===== src/rtl/data_restore_pkg.sv =====
// Shared constants, byte type and hard-demap helpers for the OFDM data-restore path.
package data_restore_pkg;

   localparam logic [1:0] MOD_BPSK  = 2'd0;
   localparam logic [1:0] MOD_QPSK  = 2'd1;
   localparam logic [1:0] MOD_16QAM = 2'd2;
   localparam logic [1:0] MOD_RSV   = 2'd3;

   localparam logic [7:0] SYM_LONG1 = 8'd1;
   localparam logic [7:0] SYM_LONG2 = 8'd2;
   localparam logic [7:0] SYM_DATA0 = 8'd3;

   // 802.11a: nulls at 0, 27..37; pilots at 7, 21, 43, 57.
   localparam logic [63:0] DATA_MASK_80211 = 64'hFDFF_F7C0_07DF_FF7E;

   typedef struct packed {
      logic [7:0] data;
      logic       last;
      logic       user;
   } axis_byte_t;

   // Demapped bits left-aligned in stream order; unused low bits are 0.
   function automatic logic [3:0] demap(input logic [1:0] mode, input logic sign_r,
                                        input logic sign_i, input logic small_r,
                                        input logic small_i);
      case (mode)
         MOD_BPSK:  return {~sign_r, 3'b000};
         MOD_QPSK:  return {~sign_r, ~sign_i, 2'b00};
         MOD_16QAM: return {~sign_r, small_r, ~sign_i, small_i};
         default:   return 4'b0000;
      endcase
   endfunction

   function automatic logic [2:0] bits_per_sym(input logic [1:0] mode);
      case (mode)
         MOD_BPSK:  return 3'd1;
         MOD_QPSK:  return 3'd2;
         MOD_16QAM: return 3'd4;
         default:   return 3'd0;
      endcase
   endfunction

endpackage


===== src/rtl/axis_sync_fifo.sv =====
// First-word-fall-through byte FIFO with last/user sideband and occupancy output.
module axis_sync_fifo import data_restore_pkg::*; #(
   parameter int unsigned DEPTH = 64
) (
   input  logic                     clk,
   input  logic                     rst_n,
   input  logic                     wr_en,
   input  axis_byte_t               wr_data,
   output logic                     wr_drop,
   output logic                     out_valid,
   input  logic                     out_ready,
   output axis_byte_t               out_data,
   output logic [$clog2(DEPTH):0]   level
);

   localparam int unsigned AW = $clog2(DEPTH);
   localparam int unsigned LW = AW + 1;

   axis_byte_t      mem [DEPTH];
   logic [AW-1:0]   rd_ptr, wr_ptr;
   logic            full, rd, wr_ok;

   assign full      = (level == LW'(DEPTH));
   assign out_valid = (level != '0);
   assign rd        = out_valid && out_ready;
   // A read at full frees its slot in the same cycle.
   assign wr_ok     = wr_en && (!full || rd);
   assign wr_drop   = wr_en && !wr_ok;
   assign out_data  = out_valid ? mem[rd_ptr] : '0;

   always_ff @(posedge clk or negedge rst_n) begin
      if (!rst_n) begin
         rd_ptr <= '0;
         wr_ptr <= '0;
         level  <= '0;
      end else begin
         if (wr_ok) wr_ptr <= wr_ptr + AW'(1);
         if (rd)    rd_ptr <= rd_ptr + AW'(1);
         case ({wr_ok, rd})
            2'b10:   level <= level + LW'(1);
            2'b01:   level <= level - LW'(1);
            default: level <= level;
         endcase
      end
   end

   always_ff @(posedge clk) begin
      if (wr_ok) mem[wr_ptr] <= wr_data;
   end

endmodule


===== src/rtl/data_restore_multi.sv =====
// OFDM receive data restore: carrier filtering, BPSK/QPSK/16QAM hard demap, byte packing, AXIS out.
module data_restore_multi import data_restore_pkg::*; #(
   parameter int unsigned      IQ_W       = 8,
   parameter int unsigned      NFFT       = 64,
   parameter logic [NFFT-1:0]  DATA_MASK  = DATA_MASK_80211,
   parameter int unsigned      QAM16_THR  = 32,
   parameter int unsigned      FIFO_DEPTH = 64
) (
   input  logic                          CLK,
   input  logic                          Rst_n,
   input  logic                          io_inputDataEn,
   input  logic [IQ_W-1:0]               io_inputDataR,
   input  logic [IQ_W-1:0]               io_inputDataI,
   input  logic [7:0]                    io_inputSymbol,
   input  logic [1:0]                    io_modSel,
   input  logic [7:0]                    io_numSymbols,
   output logic                          io_axisOut_valid,
   input  logic                          io_axisOut_ready,
   output logic [7:0]                    io_axisOut_payload_data,
   output logic                          io_axisOut_payload_last,
   output logic                          io_axisOut_payload_user,
   output logic [$clog2(FIFO_DEPTH):0]   io_fifoLevel,
   output logic                          io_overflow,
   output logic                          io_symErr
);

   function automatic int unsigned find_last(input logic [NFFT-1:0] m);
      int unsigned pos = 0;
      for (int k = 0; k < NFFT; k++) if (m[k]) pos = k;
      return pos;
   endfunction

   function automatic logic [IQ_W-1:0] abs_sat(input logic [IQ_W-1:0] x);
      if (!x[IQ_W-1])                           return x;
      else if (x == {1'b1, {(IQ_W-1){1'b0}}})   return {1'b0, {(IQ_W-1){1'b1}}};
      else                                      return -x;
   endfunction

   localparam int unsigned        LOG_N    = $clog2(NFFT);
   localparam int unsigned        IDX_W    = LOG_N + 1;
   localparam logic [IDX_W-1:0]   NFFT_IDX = IDX_W'(NFFT);
   localparam logic [LOG_N-1:0]   LAST_IDX = LOG_N'(find_last(DATA_MASK));
   localparam logic [IQ_W-1:0]    THR      = IQ_W'(QAM16_THR);

   logic [7:0]        sym_q;
   logic [IDX_W-1:0]  idx_q, cur_idx, idx_d;
   logic [1:0]        mode_q, cur_mode;
   logic              sym_change, in_range, first_smp, is_data_sym, take, is_last;
   logic              short_sym, rsv_err, final_sym;

   // Input-stage register, then demap register, then packer.
   logic              a_vld, a_clr, a_arm, a_last;
   logic [IQ_W-1:0]   a_r, a_i;
   logic [1:0]        a_mode;
   logic              d_vld, d_clr, d_arm, d_last;
   logic [3:0]        d_bits;
   logic [2:0]        d_n;

   logic [7:0]        acc_q, base_acc, pk_acc;
   logic [3:0]        cnt_q, base_cnt, pk_cnt;
   logic              byte_done, armed_q, overflow_q, symerr_q, fifo_drop;
   axis_byte_t        wr_byte, rd_byte;

   assign sym_change  = (io_inputSymbol != sym_q);
   assign cur_idx     = sym_change ? '0 : idx_q;
   assign in_range    = (cur_idx < NFFT_IDX);
   assign first_smp   = io_inputDataEn && (cur_idx == '0);
   assign cur_mode    = first_smp ? io_modSel : mode_q;
   assign is_data_sym = (io_inputSymbol >= SYM_DATA0);
   assign take        = io_inputDataEn && is_data_sym && in_range &&
                        DATA_MASK[cur_idx[LOG_N-1:0]] && (cur_mode != MOD_RSV);
   assign idx_d       = cur_idx + {{(IDX_W-1){1'b0}}, io_inputDataEn && in_range};
   assign final_sym   = ({1'b0, io_inputSymbol} == 9'd2 + {1'b0, io_numSymbols});
   assign is_last     = final_sym && (cur_idx[LOG_N-1:0] == LAST_IDX);
   assign short_sym   = sym_change && (idx_q != '0) && (idx_q != NFFT_IDX);
   assign rsv_err     = first_smp && is_data_sym && (io_modSel == MOD_RSV);

   // Symbol changes restart the byte; samples per symbol divide evenly into bytes otherwise.
   always_comb begin
      base_acc = d_clr ? '0 : acc_q;
      base_cnt = d_clr ? '0 : cnt_q;
      pk_acc   = base_acc;
      pk_cnt   = base_cnt;
      if (d_vld) begin
         case (d_n)
            3'd1:    pk_acc = {base_acc[6:0], d_bits[3]};
            3'd2:    pk_acc = {base_acc[5:0], d_bits[3:2]};
            3'd4:    pk_acc = {base_acc[3:0], d_bits};
            default: pk_acc = base_acc;
         endcase
         pk_cnt = base_cnt + {1'b0, d_n};
      end
   end

   assign byte_done = d_vld && (pk_cnt == 4'd8);
   assign wr_byte   = '{data: pk_acc, last: d_last, user: armed_q};

   always_ff @(posedge CLK or negedge Rst_n) begin
      if (!Rst_n) begin
         sym_q      <= '0;
         idx_q      <= '0;
         mode_q     <= MOD_BPSK;
         a_vld      <= 1'b0;
         a_clr      <= 1'b0;
         a_arm      <= 1'b0;
         a_last     <= 1'b0;
         a_r        <= '0;
         a_i        <= '0;
         a_mode     <= MOD_BPSK;
         d_vld      <= 1'b0;
         d_clr      <= 1'b0;
         d_arm      <= 1'b0;
         d_last     <= 1'b0;
         d_bits     <= '0;
         d_n        <= '0;
         acc_q      <= '0;
         cnt_q      <= '0;
         armed_q    <= 1'b0;
         overflow_q <= 1'b0;
         symerr_q   <= 1'b0;
      end else begin
         sym_q <= io_inputSymbol;
         idx_q <= idx_d;
         if (first_smp) mode_q <= io_modSel;
         a_vld <= take;
         a_clr <= sym_change;
         a_arm <= io_inputDataEn && (io_inputSymbol == SYM_LONG1);
         if (take) begin
            a_r    <= io_inputDataR;
            a_i    <= io_inputDataI;
            a_mode <= cur_mode;
            a_last <= is_last;
         end
         d_vld  <= a_vld;
         d_clr  <= a_clr;
         d_arm  <= a_arm;
         d_last <= a_last;
         d_bits <= demap(a_mode, a_r[IQ_W-1], a_i[IQ_W-1],
                         abs_sat(a_r) < THR, abs_sat(a_i) < THR);
         d_n    <= bits_per_sym(a_mode);
         acc_q  <= pk_acc;
         cnt_q  <= byte_done ? '0 : pk_cnt;
         // Arm travels with the pipeline so late bytes of a previous frame stay untagged.
         if (d_arm)          armed_q <= 1'b1;
         else if (byte_done) armed_q <= 1'b0;
         if (fifo_drop)            overflow_q <= 1'b1;
         if (short_sym || rsv_err) symerr_q   <= 1'b1;
      end
   end

   axis_sync_fifo #(
      .DEPTH (FIFO_DEPTH)
   ) u_fifo (
      .clk       (CLK),
      .rst_n     (Rst_n),
      .wr_en     (byte_done),
      .wr_data   (wr_byte),
      .wr_drop   (fifo_drop),
      .out_valid (io_axisOut_valid),
      .out_ready (io_axisOut_ready),
      .out_data  (rd_byte),
      .level     (io_fifoLevel)
   );

   assign io_axisOut_payload_data = rd_byte.data;
   assign io_axisOut_payload_last = rd_byte.last;
   assign io_axisOut_payload_user = rd_byte.user;
   assign io_overflow             = overflow_q;
   assign io_symErr               = symerr_q;

endmodule

===== config.mk =====
export PLATFORM = asap7
export DESIGN_NAME = data_restore_multi
export DESIGN_NICKNAME = d
export VERILOG_FILES = /design/src/rtl/data_restore_pkg.sv /design/src/rtl/axis_sync_fifo.sv /design/src/rtl/data_restore_multi.sv
export SDC_FILE = /design/constraint.sdc
export NUM_CORES = 1
export LEC_CHECK = 0
export BUFFER_PORTS_ARGS = -buffer_cell BUFx2_ASAP7_75t_R
export CAP_MARGIN = 10
export CORE_MARGIN = 1
export CORE_UTILIZATION = 65
export CORNER = BC
export DETAILED_ROUTE_END_ITERATION = 8
export GPL_ROUTABILITY_DRIVEN = 0
export HOLD_SLACK_MARGIN = 8.0
export PLACE_DENSITY = 0.84
export SLEW_MARGIN = 20
export SYNTH_ARGS = -nofsm -noshare
export SYNTH_HDL_FRONTEND = slang
export SYNTH_SLANG_ARGS = --single-unit
export TNS_END_PERCENT = 5

===== constraint.sdc =====
# times in ps, capacitances in fF
create_clock -name CLK -period 889 [get_ports CLK]
set_input_delay 133.35 -clock CLK [delete_from_list [all_inputs] [get_ports CLK]]
set_output_delay 133.35 -clock CLK [all_outputs]
set_load 1 [all_outputs]

==> flow_metrics.tcl <==
set metrics [dict create \
    yosysWarningCount 1 \
    core_um2 791.5 \
    cp_max_fo 44 \
    start_util_pct 65.50 \
    status "complete, no violations" \
    wl_m4_um 1338 \
    vias 34141 \
    critical_path_arrival_ps 517 \
    drt_pass1_iterations 7 \
    wl_m3_um 5042 \
    layout.nets 3906 \
    r2r_cells 10 \
    cts_hold_buffers 0 \
    grt_use_total_pct 13.34 \
    rsz0062_at_grt "no" \
    clkTransAtPathRegs_ps 15 \
    ant_nets 0 \
    routed_via_density 8.219 \
    relSlewSlack_pct 9.797 \
    drive_gt1_share_pct 32.42 \
    powerDensity_nw_per_um2 7054 \
    synth_seq_area_share_pct 42.14 \
    fp-row-count 104 \
    cts_buffer_depth 3 \
    fin_ws_ps 239.0 \
    fin_setup_tns_ps 0 \
    end_kind "output port" \
    worstMarginPinSlew_ps 288.7 \
    syn_area_um2 518.5 \
    cts-root-buf "BUFx8" \
    clock.fmax_mhz 1538 \
    crit_path_top_delay_cell "DFFASRHQNx1" \
    crit_chain "INVx2 -> BUFx3 -> OA211x2 -> OR3x1 -> OA211x2 -> OR3x1 -> AND2x2 -> AO21x1 -> BUFx2" \
    hold_violations 0 \
    syn_inst 4022 \
    p_leak_nw 354.7 \
    die-area_um2 914.6 \
    ys_types 41 \
    crit_path_max_incr_delay_ps 118 \
    fin_skew_ps 9.869 \
    wl_m2_um 3889 \
    hp-class "reg -> reg" \
    post-route-min-period_ps 650.0 \
    final_common_cell "NAND2x1" \
    diodes 0 \
    grt_pass1_wl_um 15890 \
    cts_tree "built" \
    dpl_worst_slack_ps 324.2 \
    min_path_cells 1 \
    crit_required_ps 756 \
    grt_overflow 0 \
    hpwl_um 6240 \
    post_cts_resized 0 \
    numCtsBuffers 37 \
    grt_pass1_vias 29342 \
    cap_violations 0 \
    ys_ff_latch 724 \
    cts_setup_buffers 0 \
    drt-wirelength-per-cell_um 2.525 \
    cts_max_level 2 \
    slew_viol_final 0 \
    crit_type "reg -> out" \
    syn_avg_cell_area_um2 0.1289 \
    area_growth_pct 0.3290 \
    die_width_um 30.24 \
    ir_drop_v 0.003117 \
    cts_sinks 724 \
    whs_ps 31.29 \
    grt_max_degree 139 \
    setup_viol 0 \
    io_pins 58 \
    routed_wl_um 10490 \
    drt-initial-drc-count 906 \
    port_buffers 57 \
    drcViolationCount 0 \
    finalCritPeriodShare_pct 73.12 \
    fp.dieH_um 30.24 \
    final_cell_mix "NAND2x1, OA21x2, DFFHQNx1" \
    fillers 3930 \
    clk_latency_ps 76 \
    crit_path_start_kind "register" \
]
-- critical path: cells and delay by family, from the launching register on --
family	cells	cell delay, ps
buf+inv	3	171
flops	1	118
compound gates	3	83
simple gates	3	61
-- cells in the mapped netlist --
cell / count / area, um^2
OR4x1: 14 / 1.429
OA33x2: 12 / 1.750
BUFx3: 72 / 6.299
AND2x2: 23 / 2.012
AND3x1: 83 / 7.261
FAx1: 3 / 0.6124
NAND2x1: 980 / 85.73
TIEHIx1: 1 / 0.04374
AO31x2: 1 / 0.2333
AND5x2: 1 / 0.2916
MAJx2: 1 / 0.1312
AO21x1: 63 / 5.511
BUFx2: 218 / 15.89
BUFx6f: 65 / 9.477
INVx2: 2 / 0.1166
OAI22x1: 6 / 0.8748
AND4x1: 5 / 0.5103
AND5x1: 7 / 0.8165
AOI211x1: 2 / 0.3499
OA31x2: 1 / 0.2187
OA211x2: 317 / 36.97
DFFASRHQNx1: 84 / 31.84
OAI21x1: 21 / 2.449
AOI221x1: 1 / 0.2041
NOR2x1: 17 / 1.487
OR3x1: 237 / 20.73
XNOR2x2: 31 / 4.972
BUFx4f: 2 / 0.2333
NOR3x2: 1 / 0.2916
NAND3x1: 1 / 0.1604
OR2x2: 22 / 1.925
XOR2x2: 9 / 1.443
OA21x2: 684 / 69.81
AO32x1: 2 / 0.2333
DFFHQNx1: 640 / 186.6
BUFx12f: 3 / 0.7873
AOI21x1: 5 / 0.5832
AO22x1: 5 / 0.6561
INVx1: 369 / 16.14
NOR3x1: 2 / 0.3208
OR5x1: 9 / 1.050
-- registers in the layout, summed over array words and instances (netlist names), 2 cells and up --
name and flops:
sym_q 8, idx_q 7, a_i 8, u_fifo.wr_ptr 6
d_bits 4, a_r 8, u_fifo.mem 640, mode_q 2
u_fifo.level 7, acc_q 8, cnt_q 4, d_n 3
a_mode 2, u_fifo.rd_ptr 6
-- cell families after synthesis --
| logic type | synth area share, % |
|---|---|
| simple gates | 23.92 |
| compound gates | 23.12 |
| buf+inv | 9.440 |
| flops | 42.14 |
| xor+xnor | 1.237 |
| fa+ha+maj | 0.1434 |
| other cells | 0.008436 |
-- per-stage QoR --
step	power [mW]	cells	util (%)	cell area [um^2]
global route	3.728	4154	65.72	520.2
floorplan	2.503	4105	-	522.1
finish	3.669	4154	65.72	520.2
CTS	3.620	4152	65.64	519.5
global placement	2.744	4085	63.62	503.6
detailed placement	2.746	4085	63.62	503.6
-- area by class of cell --
type	count	area [um^2]	share of cell area, %
well taps	261	7.611	1.463
repair buffers	81	7.071	1.359
multi-input cells	2566	251.1	48.27
clock buffers	59	14.99	2.881
clock inverters	8	0.9623	0.1850
flip-flops and latches	724	218.5	42.00
inverters	371	16.30	3.134
tie cells	84	3.674	0.7063
-- power by group --
| group | switching, mW | internal (mW) | total (mW) | leakage [nW] |
|---|---|---|---|---|
| Sequential | 0.0261 | 1.21 | 1.24 | 115 |
| Clock | 0.438 | 0.474 | 0.912 | 15.3 |
| Combinational | 0.754 | 0.765 | 1.52 | 224 |
| Total | 1.22 | 2.45 | 3.67 | 355 |
-- path summary, 6_finish.rpt --
| check | start | end | slack [ps] |
|---|---|---|---|
| worst min register to register | a_vld | d_vld | 31 |
| min in group asynchronous | Rst_n | sym_q[4] | 62 |
| worst max-delay path | u_fifo.rd_ptr[1] | io_axisOut_payload_user | 239 |
| max in group asynchronous | Rst_n | u_fifo.rd_ptr[4] | 712 |
| worst min-delay path | a_vld | d_vld | 31 |
| worst max register to register | d_clr | u_fifo.mem[24][0] | 352 |
-- routing by layer --
metal  global-route usage, %  part of all wire (%)
M2                     32.98                    37
M3                     26.68                    48
M4                     3.453                    13
M5                     2.071                   2.1
M6                         0                     0
M7                         0                     0
Power figures use the tool's default switching activity.
